===== config.mk =====
export PLATFORM = ihp-sg13g2
export DESIGN_NAME = tl_traffic_gen
export DESIGN_NICKNAME = d
export VERILOG_FILES = /design/src/rtl/tl_traffic_gen.sv
export SDC_FILE = /design/constraint.sdc
export NUM_CORES = 1
export LEC_CHECK = 0
export BUFFER_PORTS_ARGS = -buffer_cell sg13g2_buf_2
export CAP_MARGIN = 10
export CORE_AREA = 18 18 81 84
export CTS_CLUSTER_DIAMETER = 200
export DETAILED_ROUTE_END_ITERATION = 6
export DIE_AREA = 0 0 99 102
export GPL_ROUTABILITY_DRIVEN = 0
export PLACE_DENSITY = 0.77
export SLEW_MARGIN = 20
export SYNTH_ARGS = -nofsm -noshare
export SYNTH_HDL_FRONTEND = slang
export SYNTH_SLANG_ARGS = --single-unit
export TNS_END_PERCENT = 30

===== constraint.sdc =====
create_clock -name clk -period 0.9 [get_ports clk]
set_clock_uncertainty 0.1 [all_clocks]
set_input_delay 0.045 -clock clk [delete_from_list [all_inputs] [get_ports clk]]
set_output_delay 0.045 -clock clk [all_outputs]
set_load 0.02 [all_outputs]

===== src/rtl/tl_traffic_gen.sv =====
// tl_traffic_gen: street-side vehicle model that pairs with a traffic-light
// controller. Keeps a waiting-car queue per street (A, B), adds arrivals,
// removes one car every DEP_GAP cycles while that street is green, and
// reports car presence (Ta/Tb) back to the controller.
// Optional feature macro: SAFETY_CHK_EN enables the sticky light-protocol
// error flag (err); without it err is tied low.
module tl_traffic_gen #(
  parameter int QW      = 3,
  parameter int MAX_Q   = 7,
  parameter int DEP_GAP = 4
) (
  input  logic          clk,
  input  logic          reset,
  input  logic          arr_a,
  input  logic          arr_b,
  input  logic [1:0]    La,
  input  logic [1:0]    Lb,
  output logic          Ta,
  output logic          Tb,
  output logic [QW-1:0] cnt_a,
  output logic [QW-1:0] cnt_b,
  output logic          dep_a,
  output logic          dep_b,
  output logic          drop_a,
  output logic          drop_b,
  output logic          err
);

  // Gap counter is at least QW bits, widened if DEP_GAP-1 would not fit.
  localparam int W_DG = $clog2(DEP_GAP + 1);
  localparam int GW   = (QW > W_DG) ? QW : W_DG;

  localparam logic [GW-1:0] GAP_LAST = GW'(DEP_GAP - 1);
  localparam logic [QW-1:0] CNT_MAX  = QW'(MAX_Q);
  localparam logic [QW-1:0] CNT_ZERO = {QW{1'b0}};
  localparam logic [GW-1:0] GAP_ZERO = {GW{1'b0}};
  localparam logic [1:0]    L_GREEN  = 2'b00;

  // Index 0 is street A, index 1 is street B.
  logic [QW-1:0] r_cnt [2];
  logic [GW-1:0] r_gap [2];
  logic [1:0]    r_dep;
  logic [1:0]    r_drop;
  logic [1:0]    r_t;

  logic [1:0]    w_arr;
  logic [1:0]    w_light [2];
  logic [1:0]    w_active;
  logic [1:0]    w_dep;
  logic [1:0]    w_drop;
  logic [1:0]    w_full;
  logic [1:0]    w_t_nxt;
  logic [QW-1:0] w_cnt_nxt [2];
  logic [GW-1:0] w_gap_nxt [2];

  // Per-street next-state: departure pacing, arrivals, and overflow drops.
  // A 2'b11 light never matches green, so it clears the gap and blocks departures.
  always_comb begin
    w_arr      = {arr_b, arr_a};
    w_light[0] = La;
    w_light[1] = Lb;
    w_active   = 2'b00;
    w_dep      = 2'b00;
    w_drop     = 2'b00;
    w_full     = 2'b00;
    w_t_nxt    = 2'b00;
    for (int i = 0; i < 2; i++) begin
      w_cnt_nxt[i] = r_cnt[i];
      w_gap_nxt[i] = GAP_ZERO;
      w_active[i]  = (w_light[i] == L_GREEN) && (r_cnt[i] != CNT_ZERO);
      w_dep[i]     = w_active[i] && (r_gap[i] == GAP_LAST);
      w_full[i]    = (r_cnt[i] == CNT_MAX);
      // A departure frees a slot in the same cycle, so a full queue accepts it.
      w_drop[i]    = w_arr[i] && w_full[i] && !w_dep[i];

      if (w_dep[i] && !w_arr[i]) begin
        w_cnt_nxt[i] = r_cnt[i] - QW'(1);
      end else if (!w_dep[i] && w_arr[i] && !w_full[i]) begin
        w_cnt_nxt[i] = r_cnt[i] + QW'(1);
      end else begin
        w_cnt_nxt[i] = r_cnt[i];
      end

      if (w_active[i] && !w_dep[i]) begin
        w_gap_nxt[i] = r_gap[i] + GW'(1);
      end else begin
        w_gap_nxt[i] = GAP_ZERO;
      end

      w_t_nxt[i] = (w_cnt_nxt[i] != CNT_ZERO);
    end
  end

  // Queue, gap and pulse registers; async reset flushes everything.
  always_ff @(posedge clk or negedge reset) begin
    if (!reset) begin
      for (int i = 0; i < 2; i++) begin
        r_cnt[i] <= CNT_ZERO;
        r_gap[i] <= GAP_ZERO;
      end
      r_dep  <= 2'b00;
      r_drop <= 2'b00;
      r_t    <= 2'b00;
    end else begin
      for (int i = 0; i < 2; i++) begin
        r_cnt[i] <= w_cnt_nxt[i];
        r_gap[i] <= w_gap_nxt[i];
      end
      r_dep  <= w_dep;
      r_drop <= w_drop;
      r_t    <= w_t_nxt;
    end
  end

`ifdef SAFETY_CHK_EN
  logic r_err;
  logic w_conflict;

  // Protocol violation: both streets non-red at once, or any illegal encoding.
  always_comb begin
    w_conflict = ((La != 2'b10) && (Lb != 2'b10)) || (La == 2'b11) || (Lb == 2'b11);
  end

  // Sticky error flag, cleared only by reset.
  always_ff @(posedge clk or negedge reset) begin
    if (!reset) begin
      r_err <= 1'b0;
    end else begin
      r_err <= r_err | w_conflict;
    end
  end

  assign err = r_err;
`else
  assign err = 1'b0;
`endif

  assign cnt_a  = r_cnt[0];
  assign cnt_b  = r_cnt[1];
  assign Ta     = r_t[0];
  assign Tb     = r_t[1];
  assign dep_a  = r_dep[0];
  assign dep_b  = r_dep[1];
  assign drop_a = r_drop[0];
  assign drop_b = r_drop[1];

endmodule

===== ihp-sg13g2_excerpts/config.mk =====
# Excerpt of ihp-sg13g2/config.mk
# A value set with ?= is a default, which the design's own settings replace.
export DONT_USE_CELLS += \
sg13g2_lgcp_1 \
sg13g2_sighold \
sg13g2_slgcp_1 \
sg13g2_dfrbp_2
export IO_PLACER_V ?= Metal2
export IO_PLACER_H ?= Metal3
export MIN_ROUTING_LAYER    ?= Metal2
export MAX_ROUTING_LAYER    ?= Metal5

===== ihp-sg13g2_excerpts/tech.lef =====
# Excerpt of ihp-sg13g2/lef/sg13g2_tech.lef
LAYER Metal1
  TYPE ROUTING ;
  DIRECTION HORIZONTAL ;
  PITCH 0.42 ;
  WIDTH 0.16 ;
END Metal1
LAYER Metal2
  TYPE ROUTING ;
  DIRECTION VERTICAL ;
  PITCH 0.48 ;
  WIDTH 0.20 ;
END Metal2
LAYER Metal3
  TYPE ROUTING ;
  DIRECTION HORIZONTAL ;
  PITCH 0.42 ;
  WIDTH 0.20 ;
END Metal3
LAYER Metal4
  TYPE ROUTING ;
  DIRECTION VERTICAL ;
  PITCH 0.48 ;
  WIDTH 0.20 ;
END Metal4
LAYER Metal5
  TYPE ROUTING ;
  DIRECTION HORIZONTAL ;
  PITCH 0.42 ;
  WIDTH 0.20 ;
END Metal5
# Excerpt of ihp-sg13g2/lef/sg13g2_stdcell.lef
SITE CoreSite
  CLASS CORE ;
  SIZE 0.48 BY 3.78 ;
END CoreSite

===== ihp-sg13g2_excerpts/setRC.tcl =====
# Excerpt of ihp-sg13g2/setRC.tcl
# kohm/um and pF/um, for estimates until the routed wires are extracted.
set_layer_rc -layer Metal2 -resistance 2.53519E-03 -capacitance 1.69121E-04
set_layer_rc -layer Metal3 -resistance 1.54329E-03 -capacitance 1.82832E-04
set_layer_rc -layer Metal4 -resistance 6.31424E-04 -capacitance 1.66454E-04
set_layer_rc -layer Metal5 -resistance 6.84051E-04 -capacitance 8.57431E-05
set_wire_rc -signal -resistance 2.07259E-03 -capacitance 1.73072E-04
set_wire_rc -clock -resistance 2.48603E-03 -capacitance 1.44812E-04

===== ihp-sg13g2_excerpts/cells.lib =====
/* Parts of the Liberty data used for synthesis and timing (excerpt, values as in the source). It
   holds, for a selection of cell families, the type with the most instances after synthesis of the
   first run. It also covers part of the worst setup path after layout of the first run. Some of
   that path's arcs have their delay table, with only the index points near the path's slews and
   loads. Where several tables fit an arc's edges, the slowest sets its delay; tables that set no
   delay on this path are left out. The other tables are samples, cut to their first index points.
   Other cells, attributes and tables are omitted. */
/* ihp-sg13g2/lib/sg13g2_stdcell_typ_1p20V_25C.lib */
library (sg13g2_stdcell_typ_1p20V_25C) {
  delay_model : table_lookup;
  capacitive_load_unit (1,pf);
  leakage_power_unit : "1pW";
  time_unit : "1ns";
  voltage_unit : "1V";
  nom_temperature : 25;
  nom_voltage : 1.2;
  operating_conditions (sg13g2_stdcell_typ_1p20V_25C) {
    process : 1;
    temperature : 25;
    voltage : 1.2;
  }
  power_lut_template (POWER_7x7ds1) {
    variable_1 : input_transition_time;
    variable_2 : total_output_net_capacitance;
  }
  lu_table_template (TIMING_DELAY_7x7ds1) {
    variable_1 : input_net_transition;
    variable_2 : total_output_net_capacitance;
  }
  power_lut_template (passive_POWER_7x1ds1) {
    variable_1 : input_transition_time;
  }
  cell (sg13g2_a21oi_1) {
    area : 9.072;
    pin (Y) {
      direction : "output";
      function : "!((A1*A2)+B1)";
      timing () {
        related_pin : "B1";
        timing_sense : negative_unate;
        timing_type : combinational;
        when : "(A1 * !A2)";
        cell_fall (TIMING_DELAY_7x7ds1) {
          index_1 ("0.0966, 0.174, 0.3294");
          index_2 ("0.001, 0.0234");
          values ( \
            "0.0440485, 0.120523", \
            "0.0556424, 0.155019", \
            "0.0705636, 0.206756" \
          );
        }
      }
    }
    pin (A1) {
      direction : "input";
      capacitance : 0.00301392;
      rise_capacitance : 0.00298592;
      fall_capacitance : 0.00304192;
    }
    pin (A2) {
      direction : "input";
      capacitance : 0.00304949;
      rise_capacitance : 0.00309582;
      fall_capacitance : 0.00300316;
    }
    pin (B1) {
      direction : "input";
      capacitance : 0.00287829;
      rise_capacitance : 0.0029488;
      fall_capacitance : 0.00280779;
    }
  }
  cell (sg13g2_buf_4) {
    area : 14.5152;
    pin (X) {
      direction : "output";
      function : "A";
      timing () {
        related_pin : "A";
        timing_sense : positive_unate;
        timing_type : combinational;
        cell_fall (TIMING_DELAY_7x7ds1) {
          index_1 ("0.0186, 0.0966");
          index_2 ("0.001, 0.0936");
          values ( \
            "0.0624446, 0.126646", \
            "0.0998451, 0.165055" \
          );
        }
      }
    }
    pin (A) {
      direction : "input";
      capacitance : 0.00370215;
      rise_capacitance : 0.0038592;
      fall_capacitance : 0.00354511;
    }
  }
  cell (sg13g2_dfrbpq_1) {
    area : 48.9888;
    cell_leakage_power : 510.516;
    pin (Q) {
      direction : "output";
      function : "IQ";
    }
    pin (CLK) {
      direction : "input";
      capacitance : 0.00276968;
      rise_capacitance : 0.00296935;
      fall_capacitance : 0.00253673;
      internal_power () {
        rise_power (passive_POWER_7x1ds1) {
          index_1 ("0.0186, 0.0966, 0.174");
          values ( \
            "0.0110468, 0.0106605, 0.0106869" \
          );
        }
      }
    }
    pin (D) {
      direction : "input";
      capacitance : 0.00141962;
      rise_capacitance : 0.00140953;
      fall_capacitance : 0.00142972;
    }
    pin (RESET_B) {
      direction : "input";
      capacitance : 0.00508666;
      rise_capacitance : 0.00509659;
      fall_capacitance : 0.00507838;
    }
    ff (IQ,IQN) {
      clear : "RESET_B'";
      clocked_on : "CLK";
      next_state : "D";
    }
  }
  cell (sg13g2_nand3b_1) {
    area : 12.7008;
    pin (Y) {
      direction : "output";
      function : "!(!A_N*B*C)";
      timing () {
        related_pin : "A_N";
        timing_sense : positive_unate;
        timing_type : combinational;
        cell_fall (TIMING_DELAY_7x7ds1) {
          index_1 ("0.0186, 0.0966, 0.174");
          index_2 ("0.001, 0.0234");
          values ( \
            "0.0761481, 0.214057", \
            "0.107709, 0.245637", \
            "0.127132, 0.265134" \
          );
        }
      }
    }
    pin (A_N) {
      direction : "input";
      capacitance : 0.00222256;
      rise_capacitance : 0.00225252;
      fall_capacitance : 0.00219259;
    }
    pin (B) {
      direction : "input";
      capacitance : 0.00297309;
      rise_capacitance : 0.00307879;
      fall_capacitance : 0.00286738;
    }
    pin (C) {
      direction : "input";
      capacitance : 0.00298984;
      rise_capacitance : 0.00311115;
      fall_capacitance : 0.00286853;
    }
  }
  cell (sg13g2_nor2_1) {
    area : 7.2576;
    cell_leakage_power : 82.9235;
    pin (Y) {
      direction : "output";
      function : "!(A+B)";
    }
    pin (A) {
      direction : "input";
      capacitance : 0.00304068;
      rise_capacitance : 0.00301218;
      fall_capacitance : 0.00306918;
    }
    pin (B) {
      direction : "input";
      capacitance : 0.00291906;
      rise_capacitance : 0.00299277;
      fall_capacitance : 0.00284534;
    }
  }
  cell (sg13g2_o21ai_1) {
    area : 9.072;
    cell_leakage_power : 126.64;
    pin (Y) {
      direction : "output";
      function : "!((A1+A2)*B1)";
      internal_power () {
        related_pin : "B1";
        rise_power (POWER_7x7ds1) {
          index_1 ("0.0186, 0.0966");
          index_2 ("0.001, 0.0234");
          values ( \
            "0.00172614, 0.00224959", \
            "0.00156982, 0.00200902" \
          );
        }
      }
    }
    pin (A1) {
      direction : "input";
      capacitance : 0.00337155;
      rise_capacitance : 0.00346418;
      fall_capacitance : 0.00327892;
    }
    pin (A2) {
      direction : "input";
      capacitance : 0.0033406;
      rise_capacitance : 0.00352754;
      fall_capacitance : 0.00315366;
    }
    pin (B1) {
      direction : "input";
      capacitance : 0.00320963;
      rise_capacitance : 0.00329962;
      fall_capacitance : 0.00311964;
    }
  }
  cell (sg13g2_or2_2) {
    area : 10.8864;
    pin (X) {
      direction : "output";
      function : "(A+B)";
      timing () {
        related_pin : "B";
        timing_sense : positive_unate;
        timing_type : combinational;
        cell_fall (TIMING_DELAY_7x7ds1) {
          index_1 ("0.0186, 0.0966");
          index_2 ("0.001, 0.0468");
          values ( \
            "0.114227, 0.192783", \
            "0.148559, 0.22736" \
          );
        }
      }
    }
    pin (A) {
      direction : "input";
      capacitance : 0.00245609;
      rise_capacitance : 0.00244437;
      fall_capacitance : 0.00246782;
    }
    pin (B) {
      direction : "input";
      capacitance : 0.00228363;
      rise_capacitance : 0.00233603;
      fall_capacitance : 0.00223122;
    }
  }
}

# Use of the excerpt's cells after synthesis of the first run
[synth_cell_usage] lib_cell="dfrbpq_1" count=18 total_area_um2=881.8
[synth_cell_usage] lib_cell="nor2_1" count=11 total_area_um2=79.8
[synth_cell_usage] lib_cell="o21ai_1" count=9 total_area_um2=81.6
[synth_cell_usage] lib_cell="a21oi_1" count=6 total_area_um2=54.4
[synth_cell_usage] lib_cell="nand3b_1" count=4 total_area_um2=50.8
[synth_cell_usage] lib_cell="buf_4" count=2 total_area_um2=29.0
[synth_cell_usage] lib_cell="or2_2" count=2 total_area_um2=21.8
[synth_cell_usage] lib_cell="types not in the excerpt (19)" count=44 total_area_um2=424.5
[synth_cell_usage] lib_cell="all cells" count=96 total_area_um2=1623.8

# Worst setup path after layout of the first run, arc by arc
# Loads are pin plus wire capacitance. Wire resistance can move a delay away from a plain table lookup.
[layout_path_start] path_type="register -> register" launch_clk_at_ns=0.1866
[layout_arcs] lib_cell="dfrbpq_1" pins="CLK -> Q" edges="rise -> fall" input_wire_delay_ns=0.0000 input_slew_ns=0.0606 output_load_pF=0.0062 arc_delay_ns=0.1873
[layout_arcs] lib_cell="nand3b_1" pins="A_N -> Y" edges="fall -> fall" input_wire_delay_ns=0.0000 input_slew_ns=0.0284 output_load_pF=0.0081 arc_delay_ns=0.1240
[layout_arcs] lib_cell="buf_4" pins="A -> X" edges="fall -> fall" input_wire_delay_ns=0.0001 input_slew_ns=0.0922 output_load_pF=0.0233 arc_delay_ns=0.1133
[layout_arcs] lib_cell="or2_2" pins="B -> X" edges="fall -> fall" input_wire_delay_ns=0.0002 input_slew_ns=0.0336 output_load_pF=0.0086 arc_delay_ns=0.1339
[layout_arcs] lib_cell="a221oi_1" pins="A1 -> Y" edges="fall -> rise" input_wire_delay_ns=0.0000 input_slew_ns=0.0407 output_load_pF=0.0054 arc_delay_ns=0.1543
[layout_arcs] lib_cell="a21oi_1" pins="B1 -> Y" edges="rise -> fall" input_wire_delay_ns=0.0000 input_slew_ns=0.1358 output_load_pF=0.0034 arc_delay_ns=0.0595
[layout_path_end] arrival_ns=0.9593 required_ns=0.8655 setup_slack_ns=-0.0938

==> results of run 1 <==
kinds of logic (layout without fill, tap and decap cells):
| group | after synthesis | in the layout | synth area share (%) |
|---|---|---|---|
| buf+inv | 10 | 66 | 4.80 |
| other cells | 1 | 1 | 0.447 |
| simple gates | 44 | 44 | 25.6 |
| flops | 18 | 18 | 54.3 |
| compound gates | 21 | 21 | 13.1 |
| xor+xnor | 2 | 2 | 1.79 |
power breakdown:
group | switching (W) | internal [W] | total (W)
combinational | 0.000266 | 0.000196 | 0.000462
clock | 0.000173 | 0.000129 | 0.000303
sequential | 0.0000398 | 0.00119 | 0.00123
state kept, by name, summed over array words and instances, names as in the netlist:
signal and count:
r_dep 2, cnt_a 3, r_gap 6, cnt_b 3, r_t 2, r_drop 2
how the worst max path moves through the flow:
stage	start	to	slack (ps)	cells after the start
final	r_gap[5]	cnt_a[1]	-90	5
after global routing	r_gap[5]	cnt_a[1]	-170	5
after CTS	r_gap[1]	cnt_b[0]	-60	5
after detailed placement	r_gap[5]	cnt_a[1]	-80	5
after global placement	r_gap[5]	cnt_a[0]	-70	5
after floorplan	r_gap[0]	cnt_b[0]	-20	5
layout by cell type (no fill, tap or decap), types with 3 or more instances in the layout:
| master | count |
|---|---|
| sg13g2_inv_1 | 8 |
| sg13g2_a21oi_1 | 5 |
| sg13g2_dfrbpq_2 | 3 |
| sg13g2_nor3_1 | 3 |
| sg13g2_o21ai_1 | 9 |
| sg13g2_buf_1 | 25 |
| sg13g2_nand3b_1 | 4 |
| sg13g2_buf_2 | 27 |
| sg13g2_nand2_1 | 7 |
| sg13g2_dlygate4sd3_1 | 3 |
| sg13g2_or3_1 | 3 |
| sg13g2_and2_1 | 3 |
| sg13g2_nor2_1 | 11 |
| sg13g2_dfrbpq_1 | 15 |
cell type report:
type                            count  area [µm²]
Clock inverter                      2        10.9
Timing Repair Buffer               52         475
Clock buffer                        6        52.6
Fill cell                         231        1870
Tie cell                            1        7.26
Multi-Input combinational cell     67         677
Sequential cell                    18         887
Inverter                            6        32.7
critical path, stage by stage, from the launching register on:
cell             delay [ps]
sg13g2_dfrbpq_1         190
sg13g2_nand3b_1         120
sg13g2_buf_4            110
sg13g2_or2_2            130
sg13g2_a221oi_1         150
sg13g2_a21oi_1           60
metrics by stage:
stage                     hold WS [ps]  total power [W]  setup WS (ps)  utilization, %  std cells
after global placement             152          0.00167          -69.0            48.4        134
after floorplan                   42.0          0.00148          -19.1               -         96
after CTS                         65.9          0.00200          -64.6            51.9        148
after global routing              78.6          0.00209           -170            53.4        152
final                             77.3          0.00199          -93.8            53.4        152
after detailed placement           157          0.00168          -80.8            48.4        134
per-layer routing:
metal,track usage (%),vias to the layer above
Metal1,-,454
Metal3,6.73,24
Metal5,0,-
Metal2,11.0,339
Metal4,0.282,0
repair_timing:
item | in CTS | in global routing
pin swaps | 3 | 4
setup endpoints to repair | 7 | 12
endpoints found under the hold margin | 5 | 0
gates resized for setup | 1 | 5
setup buffers | 3 | 4
hold buffers | 3 | 0
==> impl_summary.txt, run 1 <==
----------------------------------------------------
[Run status]
  Result of the run ... finished, violations left
  Failing checks ... setup timing

[Logic synthesis]
  Commonest cells in the synthesized netlist ... 18 x sg13g2_dfrbpq_1, 11 x sg13g2_nor2_1, 9 x sg13g2_o21ai_1
  Leading register cell type out of synthesis ... sg13g2_dfrbpq_1
  Synth warn ... 1
  Sequential share of the synthesized area ... 54.3%
  Most area-hungry cell type in the Yosys netlist ... sg13g2_dfrbpq_1
  Synth Register Bits ... 18
  Net count after synthesis ... 104
  Most frequent cell after synthesis ... sg13g2_dfrbpq_1
  Average cell area after synthesis ... 16.9 µm²
  Cell types occupying the most area after synthesis ... sg13g2_dfrbpq_1 54%, sg13g2_o21ai_1 5.0%, sg13g2_nor2_1 4.9%
  Cells after synthesis ... between 90 and 100
  Share of the synthesized area in the top cell type ... 54.3%
  Yosys cell types ... 26
  Syn Std Cell Area ... 1620 µm²

[Floorplanning]
  Overall die width ... 99 µm
  Die area ... 10100 µm²
  Well-Tap Cells ... 0
  Starting density of the core ... 40.5%
  Die boundary height ... approximately 100 µm
  Placement row count ... 17
  Core Region ... about 4000 µm²
  Boundary Pins ... 21

[CTS]
  H-tree depth ... 2
  Clk buf depth ... 2
  Clock tree root driver cell ... sg13g2_buf_2
  Clock transition at the register clock pins on the worst setup and hold paths after CTS ... 60 ps
  Worst-skew pair later-pin latency ... 190 ps
  Number of sinks on the clock net ... 18
  Total clock buffers created by CTS ... 5
  Clock tree from TritonCTS ... built

[Global routing]
  GRT Total Usage ... 4.40%
  GRT Residual Overflow ... 0
  Global-route wire length before repair ... 4900 µm
  Number of antenna violations at the first check in global routing ... 0
  Number of global-route vias before repair ... between 800 and 900
  Largest net degree at the start of global routing ... 9

[Final layout]
  Diode count ... 0
  Layout cell share with drive strength beyond 1 ... a little over a quarter
  Fin nets ... 159
  Final cell area excluding filler cells ... 2140 µm²
  Signed area change from the synthesized netlist to the final layout ... 32.0%

[Min path]
  Hold path start ... arr_b
  Worst Hold Endpoint ... cnt_b[0]
  Count of cells along the worst hold path ... 4
  Path type of the worst min-delay path ... input pin to flip-flop

[Setup path]
  CP Max Fanout ... 5
  Element type at the critical path end ... flip-flop
  Data arrival at the endpoint of the critical path ... 960 ps
  Reg-to-reg setup timing slack ... -90 ps
  Startpoint-to-endpoint class of the critical path ... flip-flop to flip-flop
  Worst reg2reg path startpoint ... r_gap[5]
  Req. time, crit path ... around 870 ps
  Kind of launch point of the worst setup path ... flip-flop
  Reg2reg path depth ... 5
  RR Endpoint ... cnt_a[1]

[Route]
  Post-detailed-routing wire length ... about 3000 µm
  Metal2 WL ... 1550 µm
  Violation count after the first detailed-routing iteration ... 56
  Final antenna-violating net count ... 0
  Metal3 layer wire length in the routed design ... 1350 µm
  Iteration count of the initial detailed-routing pass ... 4
  Total DRC errors in the routed layout ... 0
  Via total after detailed routing ... slightly above 800
  Metal4 routed wirelength ... roughly 130 µm
  Topmost layer with routed signal wires ... Metal4
  Routed vias/inst ... between 5 and 6
  Average detailed-routed wire length per instance ... 19.9 µm

[STA]
  RSZ-0062 raised after global routing ... yes
  Shortest period the worst path allows ... just under 1000 ps
  PnR worst setup slack ... -93.8 ps
  Number of max-fanout violations in the final report ... 0
  Final Setup Violations ... 9
  Highest Clock Rate ... a little over 1 GHz
  Final worst path period share ... 110%
  Slew margin rel. ... between 90% and 100%
  Max-slew violation count ... 0
  Tightest Pin Transition ... 187 ps
  Sum of negative setup slack ... -524 ps
  Hold Vio Cnt, Final ... 0

[Power and ir drop]
  Worst supply voltage drop on vdd ... 0.00806 V
  Total power density per cell area ... 930 nW/µm²
  Leakage power total ... 129 nW

[Place]
  Cell area reported after detailed placement ... 1940 µm²
  Detailed Place HPWL ... approximately 2300 µm
  # port buffers ... 19

[Job]
  Count of maximum capacitance violations ... 0

----------------------------------------------------
Note: power is estimated with default switching activity, not from simulation.
==> run 2, diff against run 1 <==
--- a/config.mk
+++ b/config.mk
@@ -12,7 +12,7 @@
 export DETAILED_ROUTE_END_ITERATION = 6
 export DIE_AREA = 0 0 99 102
 export GPL_ROUTABILITY_DRIVEN = 0
-export PLACE_DENSITY = 0.77
+export PLACE_DENSITY = 0.74
 export SLEW_MARGIN = 20
 export SYNTH_ARGS = -nofsm -noshare
 export SYNTH_HDL_FRONTEND = slang
==> constraint.sdc (replaced) <==
create_clock -name clk -period 1.15 [get_ports clk]
set_clock_uncertainty 0.1 [all_clocks]
set_input_delay 0.0575 -clock clk [delete_from_list [all_inputs] [get_ports clk]]
set_output_delay 0.0575 -clock clk [all_outputs]
set_load 0.02 [all_outputs]
==> impl_summary.txt, run 2 (same netlist as run 1, synthesis figures left out) <==
----------------------------------------------------
[Run status]
  Result of the run ... finished clean

[Setup path]
  RR Endpoint ... cnt_a[0]
  Critical path startpoint ... r_gap[4]
  Crit-path max cell delay ... ~220 ps
  Worst Setup EP ... cnt_a[0]
  Startpoint-to-endpoint class of the critical path ... flip-flop to flip-flop
  Standard cell with the maximum stage delay on the critical path ... sg13g2_dfrbpq_1
  Element type at the critical path end ... flip-flop
  Worst reg2reg path startpoint ... r_gap[4]
  Crit-path most repeated cell ... sg13g2_nand3b_1
  Cell depth of the worst setup path ... 5
  Kind of launch point of the worst setup path ... flip-flop
  Family with the most delay on the worst path ... simple AND/OR/NAND/NOR gates
  Critical Path, Cell by Cell ... nand3b_1, buf_1, or3_2, a21oi_1, nand3b_1
  Buffers and inverters on the worst path ... 1
  CP Max Fanout ... 4
  Req. time, crit path ... around 1100 ps
  Data arrival at the endpoint of the critical path ... between 1000 and 1500 ps
  Reg-to-reg setup timing slack ... 70 ps
  Reg2reg path depth ... 5

[STA]
  Number of max-fanout violations in the final report ... 0
  Final Setup Violations ... 0
  Highest Clock Rate ... 0.924 GHz
  Sum of negative setup slack ... 0 ps
  Max-slew violation count ... 0
  Slew margin rel. ... roughly nine tenths
  Hold Vio Cnt, Final ... 0
  Final worst path period share ... between 90% and 100%
  Tightest Pin Transition ... 208 ps
  Shortest period the worst path allows ... 1080 ps
  PnR worst setup slack ... 67.4 ps

[Route]
  Metal2 WL ... approximately 1400 µm
  Metal3 layer wire length in the routed design ... approximately 1300 µm
  Average detailed-routed wire length per instance ... between 20 and 25 µm
  Final antenna-violating net count ... 0
  Total DRC errors in the routed layout ... 0
  Violation count after the first detailed-routing iteration ... 67
  Metal4 routed wirelength ... 115 µm
  Routed vias/inst ... roughly 5.9
  Topmost layer with routed signal wires ... Metal4
  Post-detailed-routing wire length ... 2780 µm
  Iteration count of the initial detailed-routing pass ... 4
  Via total after detailed routing ... 767

[CTS]
  Number of sinks on the clock net ... 18
  Clock tree from TritonCTS ... built
  Worst-skew pair later-pin latency ... between 150 and 200 ps
  Clock transition at the register clock pins on the worst setup and hold paths after CTS ... 60 ps
  H-tree depth ... 2
  Clock tree root driver cell ... sg13g2_buf_2
  Clk buf depth ... 2
  Total clock buffers created by CTS ... 5

[Power and ir drop]
  Total power density per cell area ... 782 nW/µm²
  Leakage power total ... 139 nW
  Worst supply voltage drop on vdd ... 0.00339 V
  Portion of total power attributed to combinational logic ... 19.4%
  Internal power of the cells ... 0.00114 W
  P_sw ... 0.000363 W
  Total power after layout ... 0.00150 W
  Clock share of power ... 15.1%
  Fraction of power consumed by sequential logic ... approximately 66%
  Switching share of power ... 24.1%

[Floorplanning]
  Die boundary height ... 102 µm
  Starting density of the core ... 40.5%
  Boundary Pins ... 21
  Die area ... 10100 µm²
  Core Region ... 4010 µm²
  Overall die width ... 99 µm
  Well-Tap Cells ... 0
  Placement row count ... 17

[Place]
  Cell area reported after detailed placement ... 1790 µm²
  Detailed Place HPWL ... 2110 µm
  # port buffers ... 19
  Post-placement setup slack ... 68.8 ps

[Job]
  Count of maximum capacitance violations ... 0

[Final layout]
  Diode count ... 0
  Layout cell share with drive strength beyond 1 ... 23.3%
  Final cell area excluding filler cells ... 1920 µm²
  Filler Cells Inserted ... about 240
  Register with the most flip-flops ... r_gap
  Signed area change from the synthesized netlist to the final layout ... 18.4%
  Fin nets ... 137
  Flip-flop count of the largest register after layout ... 6
  Post-layout utilization of the core ... around 48%
  Most common library cell in the layout ignoring fill and taps ... sg13g2_buf_2
  Commonest cells after routing, fill and taps aside ... 25 x sg13g2_buf_2, 18 x sg13g2_dfrbpq_1, 11 x sg13g2_nor2_1, 9 x sg13g2_o21ai_1, 8 x sg13g2_inv_1

[Global routing]
  Largest net degree at the start of global routing ... 9
  Number of global-route vias before repair ... 812
  Global-route wire length before repair ... ~4600 µm
  GRT Residual Overflow ... 0
  GRT Total Usage ... roughly 4.2%
  Number of antenna violations at the first check in global routing ... 0

[Min path]
  Path type of the worst min-delay path ... input pin to flip-flop

----------------------------------------------------
==> run 2: worst min-delay path by stage <==
| stage | start | endpoint | slack, ps | cells past startpoint |
|---|---|---|---|---|
| floorplan | reset | cnt_a[0] | 50 | 0 |
| global placement | r_gap[2] | r_gap[2] | 160 | 2 |
| detailed placement | r_gap[2] | r_gap[2] | 160 | 2 |
| CTS | La[1] | r_gap[3] | 80 | 4 |
| global route | La[1] | r_gap[3] | 100 | 4 |
| finish | La[1] | r_gap[3] | 100 | 4 |
==> run 2: worst min-delay path: stages <==
cell and delay (ps):
sg13g2_buf_2 60, sg13g2_or2_2 90, sg13g2_or2_1 120, sg13g2_nor2_1 40
==> run 2: cell type report <==
class / count / area, µm² / share of cell area [%]
inverters: 6 / 32.7 / 1.70
tie cells: 1 / 7.26 / 0.377
clock inverters: 2 / 10.9 / 0.566
flip-flops and latches: 18 / 882 / 45.8
multi-input cells: 67 / 664 / 34.5
clock buffers: 5 / 45.4 / 2.36
repair buffers: 30 / 281 / 14.6
==> run 2: timing repair <==
action | CTS | global route
setup endpoints to repair | 0 | 4
setup buffers | 0 | 3
hold buffers | 3 | 0
endpoints found under the hold margin | 4 | 0
resized for setup | 0 | 1
==> run 2: power by group through the flow <==
stage	clock network (W)	logic, W	registers (W)
3_5_place_dp	0	0.000272	0.000998
4_1_cts	0.000240	0.000279	0.000984
3_3_place_gp	0	0.000265	0.000995
6_report	0.000228	0.000292	0.000985
5_1_grt	0.000271	0.000322	0.000996
2_1_floorplan	0	0.000132	0.00102
==> run 2: stage by stage <==
stage / std cells / hold WS (ps)
2_1_floorplan: 96 / 54.5
3_3_place_gp: 116 / 157
3_5_place_dp: 116 / 160
4_1_cts: 126 / 84.7
5_1_grt: 129 / 105
6_report: 129 / 99.0
==> run 2: metal layers <==
metal	vias up	track usage, %
Metal1	410	-
Metal2	333	10.1
Metal3	24	6.65
Metal4	0	0.470
Metal5	-	0
==> run 3, diff against run 2 <==
--- a/config.mk
+++ b/config.mk
@@ -7,12 +7,13 @@
 export LEC_CHECK = 0
 export BUFFER_PORTS_ARGS = -buffer_cell sg13g2_buf_2
 export CAP_MARGIN = 10
-export CORE_AREA = 18 18 81 84
+export CORE_AREA = 25 25 88 91
 export CTS_CLUSTER_DIAMETER = 200
 export DETAILED_ROUTE_END_ITERATION = 6
-export DIE_AREA = 0 0 99 102
+export DIE_AREA = 0 0 113 116
 export GPL_ROUTABILITY_DRIVEN = 0
 export PLACE_DENSITY = 0.74
+export SETUP_SLACK_MARGIN = 0.4
 export SLEW_MARGIN = 20
 export SYNTH_ARGS = -nofsm -noshare
 export SYNTH_HDL_FRONTEND = slang
==> impl_summary.txt, run 3 (same netlist as run 1, synthesis figures left out) <==
----------------------------------------------------
[Run status]
  Result of the run ... finished clean

[STA]
  Tightest Pin Transition ... 209 ps
  Max-slew violation count ... 0
  Final worst path period share ... between 80% and 90%
  Highest Clock Rate ... 0.978 GHz
  Final Hold Slack ... between 10 and 15 ps
  Final Setup Violations ... 0
  Slew margin rel. ... 91.7%
  Number of max-fanout violations in the final report ... 0
  Sum of negative setup slack ... 0 ps
  Hold Vio Cnt, Final ... 0
  RSZ-0062 raised after global routing ... yes
  Shortest period the worst path allows ... between 1000 and 1500 ps

[Floorplanning]
  Boundary Pins ... 21
  Placement row count ... 17
  Die area ... 13100 µm²
  Well-Tap Cells ... 0
  Core Region ... 4010 µm²
  Die boundary height ... between 100 and 150 µm
  Starting density of the core ... 40.5%
  Overall die width ... 113 µm

[Place]
  Detailed Place HPWL ... 2230 µm
  Cell area reported after detailed placement ... roughly 1800 µm²
  # port buffers ... 19

[Final layout]
  Flip-flop count of the largest register after layout ... 6
  Fin nets ... 141
  Register with the most flip-flops ... r_gap
  Signed area change from the synthesized netlist to the final layout ... 20.9%
  Post-layout utilization of the core ... just under 50%
  Layout cell share with drive strength beyond 1 ... 30.8%
  Commonest cells after routing, fill and taps aside ... 27 x sg13g2_buf_2, 11 x sg13g2_nor2_1, 11 x sg13g2_dfrbpq_1, 10 x sg13g2_buf_1, 9 x sg13g2_o21ai_1
  Diode count ... 0
  Final cell area excluding filler cells ... between 1500 and 2000 µm²
  Most common library cell in the layout ignoring fill and taps ... sg13g2_buf_2

[Setup path]
  Kind of launch point of the worst setup path ... flip-flop
  Data arrival at the endpoint of the critical path ... 990 ps
  Startpoint-to-endpoint class of the critical path ... flip-flop to flip-flop
  CP Max Fanout ... 7
  Element type at the critical path end ... flip-flop
  Req. time, crit path ... 1110 ps

[Power and ir drop]
  Worst supply voltage drop on vdd ... 0.00576 V
  Total power density per cell area ... approximately 770 nW/µm²
  Leakage power total ... 135 nW

[CTS]
  Clock transition at the register clock pins on the worst setup and hold paths after CTS ... 50 ps
  Clock tree root driver cell ... sg13g2_buf_2
  Total clock buffers created by CTS ... 5
  Worst-skew pair later-pin latency ... ~180 ps
  Clk buf depth ... 2
  H-tree depth ... 2
  Clock tree from TritonCTS ... built
  Number of sinks on the clock net ... 18

[Global routing]
  Global-route wire length before repair ... 4840 µm
  Largest net degree at the start of global routing ... 9
  GRT Total Usage ... 3.34%
  GRT Residual Overflow ... 0
  Number of global-route vias before repair ... 801
  Number of antenna violations at the first check in global routing ... 0

[Route]
  Iteration count of the initial detailed-routing pass ... 4
  Metal2 WL ... around 1400 µm
  Routed vias/inst ... a little under 6
  Metal4 routed wirelength ... 115 µm
  Topmost layer with routed signal wires ... Metal4
  Post-detailed-routing wire length ... 2990 µm
  Average detailed-routed wire length per instance ... 22.5 µm
  Metal3 layer wire length in the routed design ... 1440 µm
  Via total after detailed routing ... 787
  Final antenna-violating net count ... 0
  Total DRC errors in the routed layout ... 0
  Violation count after the first detailed-routing iteration ... 45

[Job]
  Count of maximum capacitance violations ... 0

[Min path]
  Path type of the worst min-delay path ... input pin to flip-flop

----------------------------------------------------
run 3: cell types whose count changed in the layout (fill, tap and decap cells not counted), sizes merged:
cell and change:
buf +6, dlygate4sd3 -2
run 3: worst paths after layout:
| path | from | endpoint | slack, ps | cells after the start |
|---|---|---|---|---|
| worst max-delay path | r_gap[5] | cnt_a[1] | 130 | 5 |
| worst min-delay path | arr_a | cnt_a[0] | 10 | 3 |
| worst max register to register | r_gap[5] | cnt_a[1] | 130 | 5 |
| worst min register to register | r_gap[2] | r_gap[2] | 170 | 2 |
| max in group asynchronous | reset | r_gap[3] | 540 | 2 |
| min in group asynchronous | reset | r_dep[1] | 170 | 2 |
run 3: critical path, cell delays in order, from the launching register on:
cell,delay [ps]
sg13g2_dfrbpq_2,200
sg13g2_nand3b_1,100
sg13g2_buf_2,120
sg13g2_or2_2,150
sg13g2_a221oi_1,170
sg13g2_a21oi_1,60
run 3: metal layers:
| metal | up-vias | global-route usage [%] |
|---|---|---|
| Metal5 | - | 0 |
| Metal4 | 0 | 0 |
| Metal3 | 24 | 5.91 |
| Metal2 | 344 | 7.59 |
| Metal1 | 419 | - |
run 3: report_power, final:
group / switching, W / internal [W]
combinational: 0.000167 / 0.000126
clock: 0.000130 / 0.0000915
sequential: 0.0000582 / 0.000931
total: 0.000356 / 0.00115
run 3: final cells by class:
type	count	area, µm²
fillers	247	2050
repair buffers	34	303
clock buffers	5	45.4
inverters	6	32.7
flip-flops and latches	18	894
tie cells	1	7.26
clock inverters	2	10.9
multi-input cells	67	670
run 3: through the flow:
step                std cells  worst slack (ps)  total power [W]
CTS                       132               164          0.00151
global route              133              83.4          0.00158
floorplan                  96               231          0.00116
detailed placement        116              96.7          0.00128
finish                    133               127          0.00150
global placement          116               149          0.00127
run 3: timing repair:
action / in CTS / in global routing
hold endpoints to repair: 3 / 0
endpoints found under the setup margin: 14 / 22
gates cloned: 0 / 0
setup buffers: 8 / 1
resized for setup: 4 / 3
pin swaps: 3 / 3
hold buffers: 1 / 0
